$ cat src/rtl/hora_pkg.sv
// Shared definitions for the hour encoder/decoder pair: FSM states and hour limits.
package hora_pkg;

    typedef enum logic [1:0] {
        ST_IDLE  = 2'd0,
        ST_CHECK = 2'd1,
        ST_CONV  = 2'd2,
        ST_HOLD  = 2'd3
    } state_t;

    localparam int HOUR_MAX_12 = 12;
    localparam int HOUR_MAX_24 = 23;
    localparam int PM_BIT      = 5;

endpackage

$ cat src/rtl/bcd2bin_hr.sv
// Combinational packed-BCD hour to binary conversion with legality check.
module bcd2bin_hr
    import hora_pkg::*;
(
    input  logic [3:0] tens,
    input  logic [3:0] units,
    input  logic       mode_24h,
    output logic [5:0] bin,
    output logic       illegal
);

    logic [5:0] tens_w;
    logic [5:0] units_w;

    // tens*10 built from shifts; out-of-range tens wrap but are flagged illegal anyway
    always_comb begin
        tens_w  = {2'b00, tens};
        units_w = {2'b00, units};
        bin     = (tens_w << 3) + (tens_w << 1) + units_w;
        illegal = (units > 4'd9);
        if (mode_24h) begin
            if ((tens > 4'd2) || (bin > 6'(HOUR_MAX_24))) begin
                illegal = 1'b1;
            end
        end else begin
            if ((tens > 4'd1) || (bin == 6'd0) || (bin > 6'(HOUR_MAX_12))) begin
                illegal = 1'b1;
            end
        end
    end

endmodule

$ cat src/rtl/reg_horas_encoder.sv
// Registered, handshaked BCD hours -> binary hour index encoder (RTC read-back path).
module reg_horas_encoder
    import hora_pkg::*;
#(
    parameter int MODE_24H = 0,
    parameter int IDX_W    = 5
) (
    input  logic             clk,
    input  logic             rst_n,
    input  logic [7:0]       bcd_in,
    input  logic             in_valid,
    output logic             in_ready,
    output logic [IDX_W-1:0] index_out,
    output logic             pm_out,
    output logic             err_out,
    output logic             out_valid,
    input  logic             out_ready
);

    localparam bit IS_24H = (MODE_24H != 0);

    state_t     state;
    logic [7:0] bcd_reg;
    logic       err_reg;
    logic [3:0] tens;
    logic [3:0] units;
    logic [5:0] bin;
    logic       illegal;

    // In 12 h mode only bit 4 carries tens; bit 5 is PM and bits 7:6 are don't-care
    always_comb begin
        units = bcd_reg[3:0];
        tens  = IS_24H ? bcd_reg[7:4] : {3'b000, bcd_reg[4]};
    end

    bcd2bin_hr u_conv (
        .tens     (tens),
        .units    (units),
        .mode_24h (IS_24H),
        .bin      (bin),
        .illegal  (illegal)
    );

    // Control FSM with registered handshake and result outputs
    always_ff @(posedge clk or negedge rst_n) begin
        if (!rst_n) begin
            state     <= ST_IDLE;
            bcd_reg   <= '0;
            err_reg   <= 1'b0;
            in_ready  <= 1'b1;
            index_out <= '0;
            pm_out    <= 1'b0;
            err_out   <= 1'b0;
            out_valid <= 1'b0;
        end else begin
            case (state)
                ST_IDLE: begin
                    if (in_valid) begin
                        bcd_reg  <= bcd_in;
                        in_ready <= 1'b0;
                        state    <= ST_CHECK;
                    end
                end
                ST_CHECK: begin
                    err_reg <= illegal;
                    state   <= ST_CONV;
                end
                ST_CONV: begin
                    if (err_reg) begin
                        index_out <= '0;
                        pm_out    <= 1'b0;
                    end else begin
                        index_out <= IS_24H ? IDX_W'(bin) : IDX_W'(bin - 6'd1);
                        pm_out    <= IS_24H ? 1'b0 : bcd_reg[PM_BIT];
                    end
                    err_out   <= err_reg;
                    out_valid <= 1'b1;
                    state     <= ST_HOLD;
                end
                ST_HOLD: begin
                    if (out_ready) begin
                        out_valid <= 1'b0;
                        in_ready  <= 1'b1;
                        state     <= ST_IDLE;
                    end
                end
                default: begin
                    state <= ST_IDLE;
                end
            endcase
        end
    end

endmodule
$ cat config.mk
export PLATFORM = asap7
export DESIGN_NAME = reg_horas_encoder
export DESIGN_NICKNAME = d
export VERILOG_FILES = /design/src/rtl/hora_pkg.sv /design/src/rtl/bcd2bin_hr.sv /design/src/rtl/reg_horas_encoder.sv
export SDC_FILE = /design/constraint.sdc
export NUM_CORES = 1
export LEC_CHECK = 0
export BUFFER_PORTS_ARGS = -buffer_cell BUFx2_ASAP7_75t_R
export CORE_MARGIN = 3
export CORE_UTILIZATION = 35
export CORNER = WC
export CTS_CLUSTER_SIZE = 28
export DETAILED_ROUTE_END_ITERATION = 10
export SYNTH_ARGS = -nofsm -noshare
export SYNTH_HDL_FRONTEND = slang
export SYNTH_SLANG_ARGS = --single-unit
$ cat constraint.sdc
# times in ps, capacitances in fF
create_clock -name clk -period 355 [get_ports clk]
set_input_delay 71 -clock clk [delete_from_list [all_inputs] [get_ports clk]]
set_output_delay 71 -clock clk [all_outputs]
set_load 0.5 [all_outputs]
==> key figures, run 1 <==
Status
  • Result of the run: finished, final reports clean

Placement
  • Post-place instance area: 17.7 sq um
  • Routability cong.: 0.474
  • Post-detail-place hpwl: 219 um
  • Number of buffers inserted by port buffering: 18

Setup path
  • Critical Path Sink Type: register
  • Reg2Reg Depth: 5
  • Worst-path maximum fanout: 6
  • Largest stage delay on the critical path: 129 ps
  • Reg-to-reg startpoint: bcd_reg[1]
  • Cells traversed along the worst timing path: BUFx2 -> NOR2x1 -> AND3x1 -> OA21x2 -> OA31x2
  • Crit Path Category: reg -> reg
  • Worst Path Required: 398 ps
  • Register-to-register path setup slack: 14 ps
  • Launching instance or port of the critical path: bcd_reg[1]
  • Last element of the critical path: err_reg
  • Sort of element at the start of the critical path: register
  • FF-to-FF End: err_reg
  • Library cell contributing the largest single delay on the critical path: DFFASRHQNx1_ASAP7_75t_R
  • CP arrival: 384 ps

Finish
  • Area occupied by multi-input gates: 6.25 sq um
  • Nets: 156
  • Finished layout cell area: 18.1 sq um
  • Total area of sequential cells: 6.82 sq um
  • Diode insertion count for antenna repair: 0
  • Syn-to-layout area delta: 25.0%
  • Fillcell total: 220
  • Flip-flop count of the largest register after layout: 6
  • Fraction of final layout cells sized beyond drive strength 1: 30.8%

Routing
  • Residual DRC: 0
  • Total vias in the final route: 986
  • Mean routed wirelength per cell: 1.44 um
  • Top Layer Used: M5
  • Post-route antenna net violation count: 0
  • DRT M2 WL: 103 um
  • 1st-pass router iterations: 2
  • M3 wire len: 116 um
  • M4 wire length: 28 um
  • Iteration-0 DRC count of the detailed router: 15
  • Routed Wire Length: 270 um
  • Drt via density: 5.27

CTS
  • Insertion delay to the later sink of the worst-skew pair: 68 ps
  • Root buf cell: BUFx2_ASAP7_75t_R
  • Buffer depth of the longest clock path: 2
  • Count of H-tree levels built during CTS: 1
  • CTS Buf Count: 3
  • Number of hold buffers added after CTS: 0
  • Post-CTS setup buffer count: 0
  • Clock tree from TritonCTS: built
  • Cts repair resizes: 0
  • Clock slew at the register clock pins of the worst setup and hold paths: 50 ps
  • CTS Sinks: 18

Logic synthesis
  • Post-synth ARST share: 100%
  • Number of synthesized register bits: 18
  • Cell area after synthesis: 14.5 sq um
  • Dominant synthesized flop cell: DFFASRHQNx1_ASAP7_75t_R
  • Synth Instances: 103
  • Number of warnings printed during yosys synthesis: 1
  • Mean post-synth cell area: 0.141 sq um
  • Sequential-to-total area share from yosys stat: 47.0%
  • Number of library cell types mapped by synthesis: 26

Power
  • Share of total power in the clock network: 11.1%
  • Power spent charging and discharging nets: 0.0973 mW
  • Power Density: 14400 mW/mm^2
  • Sequential cell fraction of total power: 37.5%
  • Switching part of the total: 37.3%
  • Leak Pwr: 158 nW
  • Logic pwr share: 51.4%
  • Cell internal power dissipation: 0.163 mW
  • Worst VDD drop: 0.00314 V

GRT
  • Maximum number of pins on one net before global-route repair: 19
  • Wire length of the first global-routing pass: 423 um
  • Global route overflow: 0
  • Global-route usage over all layers: 2.18%
  • Number of global-route vias before repair: 944

Floorplan
  • Floorplan die width: 12.4 um
  • Initial cell density of the core: 38.3%
  • Count of pins on the block boundary: 21
  • Overall die height: 12.4 um
  • Placement row count: 22
  • Die Area: 155 sq um
  • Core Footprint: 37.8 sq um

Min path
  • Worst hold path class: in -> async

Timing
  • Setup TNS: 0 ps
  • Minimum clock period: 341 ps
  • RSZ-0062 raised after global routing: no
  • Final cycle utilization of the critical path: 96.1%
  • Pins over their slew limit: 0
  • Worst Skew: 6.69 ps
  • Count of endpoints failing hold in the final timing report: 0
  • Worst Max-Slew Pin Slew: 122 ps
  • Max Clk Rate: 2.93 GHz
  • Number of setup violations in the final report: 0
  • Relative slew slack: 61.7%

Job
  • Number of max-cap violations: 0
==> worst max-delay path, delay by kind of cell (launching register included) <==
kind	cells	cell delay (ps)
DFF	1	129
and+or+nand+nor	2	64
buffers and inverters	1	55
AOI/OAI and AO/OA	2	69
==> metal layers <==
layer  vias up  GRT usage [%]
M7           -              0
M6           0              0
M5           0           1.46
M4          13           1.36
M3          39           3.76
M2         538           4.24
M1         396              -
==> cell type report <==
class                      instances  share of cell area, %
sequential                        18                   37.6
multi-input combinational         61                   34.5
timing repair buffer              25                   10.1
tap                               44                   7.07
tie                               18                   4.34
inverter                          17                   4.18
clock buffer                       4                   2.17
==> Yosys cell counts (2+ instances only) <==
library cell	number	area, sq um
AND3x1_ASAP7_75t_R	7	0.612
AO21x1_ASAP7_75t_R	17	1.49
BUFx3_ASAP7_75t_R	3	0.262
BUFx6f_ASAP7_75t_R	2	0.292
DFFASRHQNx1_ASAP7_75t_R	18	6.82
INVx1_ASAP7_75t_R	16	0.700
NAND2x1_ASAP7_75t_R	7	0.612
NOR2x1_ASAP7_75t_R	7	0.612
OA21x2_ASAP7_75t_R	4	0.408
OR3x1_ASAP7_75t_R	4	0.350
XNOR2x2_ASAP7_75t_R	3	0.481
==> layout by cell type, fill, tap and decap left out <==
master	synthesis	layout
AO21x1_ASAP7_75t_R	17	17
DFFASRHQNx1_ASAP7_75t_R	18	18
OA211x2_ASAP7_75t_R	1	1
INVx2_ASAP7_75t_R	1	1
BUFx2_ASAP7_75t_R	1	27
OR2x2_ASAP7_75t_R	1	1
BUFx8_ASAP7_75t_R	0	1
BUFx3_ASAP7_75t_R	3	1
OAI22x1_ASAP7_75t_R	1	1
OR3x1_ASAP7_75t_R	4	4
INVx1_ASAP7_75t_R	16	16
AOI21x1_ASAP7_75t_R	1	1
AND3x1_ASAP7_75t_R	7	7
NAND2x1_ASAP7_75t_R	7	7
TIEHIx1_ASAP7_75t_R	1	18
AO31x2_ASAP7_75t_R	1	1
NOR2x1_ASAP7_75t_R	7	7
AND5x1_ASAP7_75t_R	1	1
AOI22x1_ASAP7_75t_R	1	1
AND2x2_ASAP7_75t_R	1	1
OA31x2_ASAP7_75t_R	1	1
OA21x2_ASAP7_75t_R	4	4
AO221x2_ASAP7_75t_R	1	1
AND2x4_ASAP7_75t_R	1	1
OAI21x1_ASAP7_75t_R	1	1
XNOR2x2_ASAP7_75t_R	3	3
==> worst min path at each step <==
stage                  from      endpoint  slack (ps)  cells past startpoint
2_1_floorplan         rst_n      in_ready          28                      0
3_3_place_gp         pm_out        pm_out          82                      1
3_5_place_dp   index_out[1]  index_out[1]          84                      1
4_1_cts               rst_n    bcd_reg[0]          10                      1
5_1_grt               rst_n    bcd_reg[0]           7                      1
6_report              rst_n    bcd_reg[0]           9                      1
==> power groups by stage <==
stage | clock, mW | sequential (mW) | combinational [mW]
after floorplan | 0 | 0.0882 | 0.127
after global placement | 0 | 0.0984 | 0.135
after detailed placement | 0 | 0.0994 | 0.137
after CTS | 0.0295 | 0.0980 | 0.137
after global routing | 0.0309 | 0.0998 | 0.143
final | 0.0289 | 0.0978 | 0.134
==> through the flow <==
| step | util (%) | hold slack [ps] | worst slack, ps | power [mW] | cells |
|---|---|---|---|---|---|
| 2_1_floorplan | - | 28.2 | 26.8 | 0.215 | 120 |
| 3_3_place_gp | 46.9 | 82.3 | 25.6 | 0.234 | 183 |
| 3_5_place_dp | 46.9 | 83.7 | 20.7 | 0.236 | 183 |
| 4_1_cts | 47.9 | 9.73 | 13.7 | 0.264 | 187 |
| 5_1_grt | 47.9 | 7.40 | 8.89 | 0.274 | 187 |
| 6_report | 47.9 | 8.59 | 14.0 | 0.261 | 187 |
==> logic make-up after synthesis <==
kind of cell	synth area share, %
compound gates	21.7
simple gates	18.1
buf+inv	9.55
flops	47.0
xor+xnor	3.32
other cells	0.302
(Power assumes the default switching activity.)
==> run 2: changes to the inputs <==
--- a/config.mk
+++ b/config.mk
@@ -9,6 +9,7 @@
 export CORE_MARGIN = 3
 export CORE_UTILIZATION = 35
 export CORNER = WC
+export CTS_BUF_LIST = BUFx4_ASAP7_75t_R
 export CTS_CLUSTER_SIZE = 28
 export DETAILED_ROUTE_END_ITERATION = 10
 export SYNTH_ARGS = -nofsm -noshare
==> run 2 against run 1 <==
Net effect:
- register-to-register slack better by 3 ps
- flip-flop and latch count stayed put
- sequential share of layout area is 0.060 points higher
- critical path type unchanged
==> key figures, run 2 (synthesis gave the netlist of run 1 again) <==
Finish
  • Syn-to-layout area delta: 24.8%
  • Finished layout cell area: 18.1 sq um (-0.16%)
  • Fillcell total: 216 (-1.8%)
  • Nets: 156 (unchanged)
  • Fraction of final layout cells sized beyond drive strength 1: 30.8% (unchanged)
  • Leading cell type in the layout, fill and taps excluded: BUFx2_ASAP7_75t_R
  • Diode insertion count for antenna repair: 0 (unchanged)
  • Total area of sequential cells: 6.82 sq um (unchanged)
  • Area occupied by multi-input gates: 6.25 sq um (unchanged)
  • Commonest non-fill, non-tap cells in the layout: BUFx2_ASAP7_75t_R (24), DFFASRHQNx1_ASAP7_75t_R (18), TIEHIx1_ASAP7_75t_R (18)
  • Flip-flop count of the largest register after layout: 6 (unchanged)
  • Post-Layout Cell Count: 187 (unchanged)

Power
  • Power Density: 14400 mW/mm^2 (-0.17%)
  • Worst VDD drop: 0.00310 V (-1.2%)
  • Share of total power in the clock network: 10.6% (-0.5 points)
  • Sequential cell fraction of total power: 37.7% (+0.2 points)
  • Power consumption: 0.260 mW (-0.33%)
  • Cell internal power dissipation: 0.162 mW (-0.87%)
  • Switching part of the total: 37.6% (+0.34 points)
  • Power spent charging and discharging nets: 0.0979 mW (+0.58%)
  • Logic pwr share: 51.7% (+0.3 points)
  • Leak Pwr: 158 nW (-0.30%)

Placement
  • Post-place instance area: 17.7 sq um (unchanged)
  • Routability cong.: 0.474 (unchanged)
  • Post-placement cell count: 183 (unchanged)
  • Number of buffers inserted by port buffering: 18 (unchanged)
  • Post-detail-place hpwl: 219 um (unchanged)

GRT
  • Global-route usage over all layers: 2.21% (+0.027 points)
  • Number of global-route vias before repair: 942 (-0.21%)
  • Wire length of the first global-routing pass: 424 um (+0.24%)
  • Maximum number of pins on one net before global-route repair: 19 (unchanged)
  • Global route overflow: 0 (unchanged)

Setup path
  • Worst-path maximum fanout: 6 (unchanged)
  • Critical Path Sink Type: register
  • Sort of element at the start of the critical path: register
  • Crit Path Category: reg -> reg
  • CP arrival: 387 ps (+2 ps)
  • Reg-to-reg startpoint: bcd_reg[1]
  • Launching instance or port of the critical path: bcd_reg[1]
  • Worst Path Required: 403 ps (+5 ps)

CTS
  • Post-CTS setup buffer count: 0 (unchanged)
  • Number of hold buffers added after CTS: 0 (unchanged)
  • Insertion delay to the later sink of the worst-skew pair: 74 ps (+7 ps)
  • Clock tree from TritonCTS: built
  • Root buf cell: BUFx4_ASAP7_75t_R
  • CTS Sinks: 18 (unchanged)
  • Clock slew at the register clock pins of the worst setup and hold paths: 33 ps (-17 ps)
  • Cts repair resizes: 0 (unchanged)
  • Count of H-tree levels built during CTS: 1 (unchanged)
  • Buffer depth of the longest clock path: 2 (unchanged)
  • CTS Buf Count: 3 (unchanged)

Routing
  • Mean routed wirelength per cell: 1.46 um (+1.1%)
  • Total vias in the final route: 988 (+0.20%)
  • 1st-pass router iterations: 2 (unchanged)
  • Routed Wire Length: 273 um (+1.1%)
  • Iteration-0 DRC count of the detailed router: 15 (unchanged)
  • Residual DRC: 0 (unchanged)
  • Post-route antenna net violation count: 0 (unchanged)
  • Drt via density: 5.28 (+0.20%)

Timing
  • Setup TNS: 0 ps (unchanged)
  • Final cycle utilization of the critical path: 95.3% (-0.76 points)
  • Pins over their slew limit: 0 (unchanged)
  • Number of setup violations in the final report: 0 (unchanged)
  • Count of endpoints failing hold in the final timing report: 0 (unchanged)
  • Minimum clock period: 338 ps (-2.71 ps)
  • Relative slew slack: 61.7% (-0.072 points)
  • Worst Skew: 4.69 ps (-2.00 ps)
  • RSZ-0062 raised after global routing: no
  • Max Clk Rate: 2.96 GHz (+0.80%)
  • Worst Max-Slew Pin Slew: 123 ps (+0.231 ps)

Floorplan
  • Floorplan die width: 12.4 um (unchanged)
  • Overall die height: 12.4 um (unchanged)
  • Count of pins on the block boundary: 21 (unchanged)
  • Die Area: 155 sq um (unchanged)
  • Placement row count: 22 (unchanged)
  • Core Footprint: 37.8 sq um (unchanged)
  • Initial cell density of the core: 38.3% (unchanged)

Status
  • Result of the run: finished, final reports clean

Job
  • Number of max-cap violations: 0 (unchanged)

Min path
  • Worst hold path class: in -> async
==> run 2: cell types whose count changed in the layout (fill, tap and decap cells not counted), sizes merged <==
cell  change
BUF       -1
INV       +1
==> run 2: layer usage <==
| layer | routed length (um) | GRT usage (%) |
|---|---|---|
| M2 | 103 | 4.22 |
| M7 | 0 | 0 |
| M6 | 0 | 0 |
| M3 | 117 | 3.78 |
| M5 | 23 | 1.62 |
| M4 | 29 | 1.36 |
==> run 2: power groups by stage <==
stage / Combinational, mW / Sequential, mW / Clock [mW]
floorplan: 0.127 / 0.0882 / 0
global placement: 0.135 / 0.0984 / 0
detailed placement: 0.137 / 0.0994 / 0
CTS: 0.137 / 0.0982 / 0.0284
global route: 0.143 / 0.100 / 0.0295
finish: 0.134 / 0.0981 / 0.0276
==> run 2: through the flow <==
step | utilization (%) | hold WS, ps | setup WS (ps)
after floorplan | - | 28.2 | 26.8
after global placement | 46.9 | 82.3 | 25.6
final | 47.8 | 6.94 | 16.7
after global routing | 47.8 | 8.79 | 13.1
after detailed placement | 46.9 | 83.7 | 20.7
after CTS | 47.8 | 8.46 | 17.0
==> run 2: critical path, cell delays in order, from the launching register on <==
cell                     delay [ps]
DFFASRHQNx1_ASAP7_75t_R         124
BUFx2_ASAP7_75t_R                56
NOR2x1_ASAP7_75t_R               23
AND3x1_ASAP7_75t_R               41
OA21x2_ASAP7_75t_R               32
OA31x2_ASAP7_75t_R               37
==> run 2: layout make-up <==
type	instances	share of cell area, %
Tap cell	44	7.09
Inverter	17	4.19
Clock inverter	1	0.322
Sequential cell	18	37.7
Multi-Input combinational cell	61	34.5
Clock buffer	3	1.69
Tie cell	18	4.35
Timing Repair Buffer	25	10.1
==> run 2: worst paths after layout <==
path                                endpoint  slack, ps  cells past startpoint
worst min register to register  index_out[1]         82                      1
min in group clk                  bcd_reg[0]         23                      2
worst max register to register       err_reg         17                      5
worst max-delay path                 err_reg         17                      5
max in group asynchronous           in_ready        283                      1
worst min-delay path              bcd_reg[0]          7                      1
==> run 3: changes to the inputs <==
--- a/config.mk
+++ b/config.mk
@@ -5,6 +5,7 @@
 export SDC_FILE = /design/constraint.sdc
 export NUM_CORES = 1
 export LEC_CHECK = 0
+export ABC_AREA = 1
 export BUFFER_PORTS_ARGS = -buffer_cell BUFx2_ASAP7_75t_R
 export CORE_MARGIN = 3
 export CORE_UTILIZATION = 35
@@ -12,6 +13,7 @@
 export CTS_BUF_LIST = BUFx4_ASAP7_75t_R
 export CTS_CLUSTER_SIZE = 28
 export DETAILED_ROUTE_END_ITERATION = 10
+export RECOVER_POWER = 50
 export SYNTH_ARGS = -nofsm -noshare
 export SYNTH_HDL_FRONTEND = slang
 export SYNTH_SLANG_ARGS = --single-unit
==> run 3 against run 2 <==
Net effect:
- sequential share of layout area rose by 0.71 points
- core utilization fell by 0.48 points
- final area fell by 1.9%
- fmax fell by 0.68%
- clock-buffer cell count did not move
- critical path depth did not move
- synthesized area fell by 2.9%
- die area fell by 1.5%
- clock skew fell by 1.0 ps
- power fell by 1.2%
- non-clock buffer count fell by 1
- critical endpoint is now index_out[4]
- largest cell class unchanged
- largest power group unchanged
==> key figures, run 3 <==
Logic synthesis
  • Mean post-synth cell area: 0.151 sq um (+7.5%)
  • Dominant synthesized flop cell: DFFASRHQNx1_ASAP7_75t_R
  • Most area-consuming cells after synthesis: DFFASRHQNx1_ASAP7_75t_R (48%), OA21x2_ASAP7_75t_R (7.2%), NAND2x1_ASAP7_75t_R (6.2%)
  • Area share of the leading cell type in the synthesized netlist: 48.4% (+1.4 points)
  • Number of library cell types mapped by synthesis: 23 (-12%)
  • Number of warnings printed during yosys synthesis: 1 (unchanged)
  • Post-synth ARST share: 100% (unchanged)
  • Most frequent cell after synthesis: DFFASRHQNx1_ASAP7_75t_R
  • Number of synthesized register bits: 18 (unchanged)
  • Post-synthesis cell type with the largest combined area: DFFASRHQNx1_ASAP7_75t_R
  • Commonest cells in the synthesized netlist: DFFASRHQNx1_ASAP7_75t_R (18), INVx1_ASAP7_75t_R (16), NAND2x1_ASAP7_75t_R (10), OA21x2_ASAP7_75t_R (10), AO21x1_ASAP7_75t_R (5)
  • Cell area after synthesis: 14.1 sq um (-2.9%)
  • Sequential-to-total area share from yosys stat: 48.4% (+1.4 points)
  • Synth Instances: 93 (-9.7%)

Timing
  • Number of setup violations in the final report: 0 (unchanged)
  • Worst Skew: 3.66 ps (-1.03 ps)
  • Max Clk Rate: 2.94 GHz (-0.68%)
  • Setup TNS: 0 ps (unchanged)
  • Final cycle utilization of the critical path: 96.0% (+0.66 points)
  • Relative slew slack: 60.6% (-1.1 points)
  • Worst Max-Slew Pin Slew: 126 ps (+3.52 ps)
  • Count of endpoints failing hold in the final timing report: 0 (unchanged)
  • Pins over their slew limit: 0 (unchanged)
  • Minimum clock period: 341 ps (+2.33 ps)
  • RSZ-0062 raised after global routing: no

Routing
  • Drt via density: 4.80 (-9.2%)
  • Mean routed wirelength per cell: 1.39 um (-4.9%)
  • Iteration-0 DRC count of the detailed router: 23 (+8)
  • Total vias in the final route: 854 (-14%)
  • Residual DRC: 0 (unchanged)
  • 1st-pass router iterations: 3 (+1)
  • Routed Wire Length: 247 um (-9.5%)
  • Post-route antenna net violation count: 0 (unchanged)

GRT
  • Global route overflow: 0 (unchanged)
  • Wire length of the first global-routing pass: 404 um (-4.7%)
  • Global-route usage over all layers: 2.07% (-0.13 points)
  • Number of global-route vias before repair: 829 (-12%)
  • Maximum number of pins on one net before global-route repair: 19 (unchanged)

Setup path
  • Launching instance or port of the critical path: bcd_reg[1]
  • Reg2Reg Depth: 5 (unchanged)
  • Reg-to-reg startpoint: bcd_reg[1]
  • Sort of element at the start of the critical path: register
  • Register-to-register path setup slack: 14 ps (-2 ps)
  • Number of buffers and inverters on the critical path: 0 (-1)
  • Library cell contributing the largest single delay on the critical path: DFFASRHQNx1_ASAP7_75t_R
  • Cells traversed along the worst timing path: XOR2x1 -> NOR2x2 -> NAND2x2 -> OA21x2 -> OAI21x1
  • Critical Path Sink Type: register
  • CP arrival: 387 ps (about the same)
  • Crit Path Category: reg -> reg
  • Largest stage delay on the critical path: 136 ps (+12 ps)
  • FF-to-FF End: index_out[4]
  • Cell type group with the largest total delay on the critical path: flip-flops
  • Last element of the critical path: index_out[4]
  • Worst Path Required: 401 ps (-2 ps)
  • Worst-path maximum fanout: 5 (-1)
  • Total number of cells along the worst setup path: 5 (unchanged)

Finish
  • Diode insertion count for antenna repair: 0 (unchanged)
  • Fraction of final layout cells sized beyond drive strength 1: 35.1% (+4.3 points)
  • Nets: 147 (-5.8%)
  • Commonest non-fill, non-tap cells in the layout: BUFx2_ASAP7_75t_R (23), DFFASRHQNx1_ASAP7_75t_R (18), TIEHIx1_ASAP7_75t_R (18)
  • Leading cell type in the layout, fill and taps excluded: BUFx2_ASAP7_75t_R
  • Post-Layout Cell Count: 178 (-4.8%)
  • Flip-flop count of the largest register after layout: 6 (unchanged)
  • Syn-to-layout area delta: 26.2%

Placement
  • Post-placement cell count: 173 (-5.5%)
  • Number of buffers inserted by port buffering: 18 (unchanged)
  • Post-detail-place hpwl: 206 um (-6.1%)
  • Routability cong.: 0.459 (-3.1%)

CTS
  • CTS Sinks: 18 (unchanged)
  • Clock tree from TritonCTS: built
  • Buffer depth of the longest clock path: 2 (unchanged)
  • Root buf cell: BUFx4_ASAP7_75t_R
  • Post-CTS setup buffer count: 0 (unchanged)
  • Number of hold buffers added after CTS: 0 (unchanged)
  • Cts repair resizes: 0 (unchanged)
  • Insertion delay to the later sink of the worst-skew pair: 73 ps (about the same)
  • Clock slew at the register clock pins of the worst setup and hold paths: 32 ps (about the same)
  • CTS Buf Count: 3 (unchanged)
  • Count of H-tree levels built during CTS: 1 (unchanged)

Floorplan
  • Initial cell density of the core: 37.5% (-0.80 points)
  • Core Footprint: 37.5 sq um (-0.85%)
  • Overall die height: 12.3 um (-0.76%)
  • Die Area: 152 sq um (-1.5%)
  • Count of pins on the block boundary: 21 (unchanged)
  • Floorplan die width: 12.3 um (-0.76%)
  • Placement row count: 22 (unchanged)

Job
  • Number of max-cap violations: 0 (unchanged)

Power
  • Leak Pwr: 161 nW (+2.3%)
  • Worst VDD drop: 0.00408 V (+31%)
  • Power Density: 14500 mW/mm^2 (+0.66%)

Min path
  • Worst hold path class: in -> async

Status
  • Result of the run: finished, final reports clean
[run 3: cell families (layout without fill, tap and decap cells)]
kind of cell | after synthesis | in the layout | synth area share, %
compound gates | 27 | 27 | 21.1
xor+xnor | 6 | 6 | 7.14
buf+inv | 22 | 46 | 9.52
flops | 18 | 18 | 48.4
other cells | 1 | 18 | 0.311
simple gates | 19 | 19 | 13.5
[run 3: worst min path at each step]
| stage | from | end | slack, ps | cells after the start |
|---|---|---|---|---|
| finish | rst_n | out_valid | 8 | 1 |
| global route | rst_n | state[0] | 12 | 1 |
| CTS | rst_n | out_valid | 10 | 1 |
| detailed placement | index_out[2] | index_out[2] | 85 | 1 |
| global placement | index_out[2] | index_out[2] | 83 | 1 |
| floorplan | rst_n | in_ready | 28 | 0 |
[run 3: area by class of cell]
cell class | count | area, sq um
Clock buffer | 3 | 0.306
Clock inverter | 1 | 0.0583
Fill cell | 203 | 19.8
Inverter | 18 | 0.816
Multi-Input combinational cell | 52 | 5.88
Sequential cell | 18 | 6.82
Tap cell | 44 | 1.28
Tie cell | 18 | 0.787
Timing Repair Buffer | 24 | 1.82
[run 3: where the power goes]
| part | leakage (nW) | internal, mW | switching (mW) |
|---|---|---|---|
| clock network | 5.66 | 0.0125 | 0.0148 |
| logic | 111 | 0.0705 | 0.0690 |
| registers | 44.4 | 0.0743 | 0.0157 |
[run 3: per-layer routing]
layer,wire length (um),GRT usage (%),up-vias
M1,-,-,351
M2,97,4.30,462
M3,108,3.59,29
M4,24,1.29,12
M5,16,1.07,0
M6,0,0,0
M7,0,0,-
[run 3: through the flow]
step | power, mW | utilization (%) | setup slack [ps] | instance area (sq um) | hold WS [ps]
2_1_floorplan | 0.210 | - | 12.5 | 14.8 | 28.2
3_3_place_gp | 0.229 | 46.0 | 11.9 | 17.3 | 82.9
3_5_place_dp | 0.231 | 46.0 | 9.25 | 17.3 | 84.7
4_1_cts | 0.258 | 47.0 | 8.60 | 17.6 | 9.83
5_1_grt | 0.270 | 47.4 | 4.15 | 17.8 | 11.6
6_report | 0.257 | 47.4 | 14.4 | 17.8 | 8.35
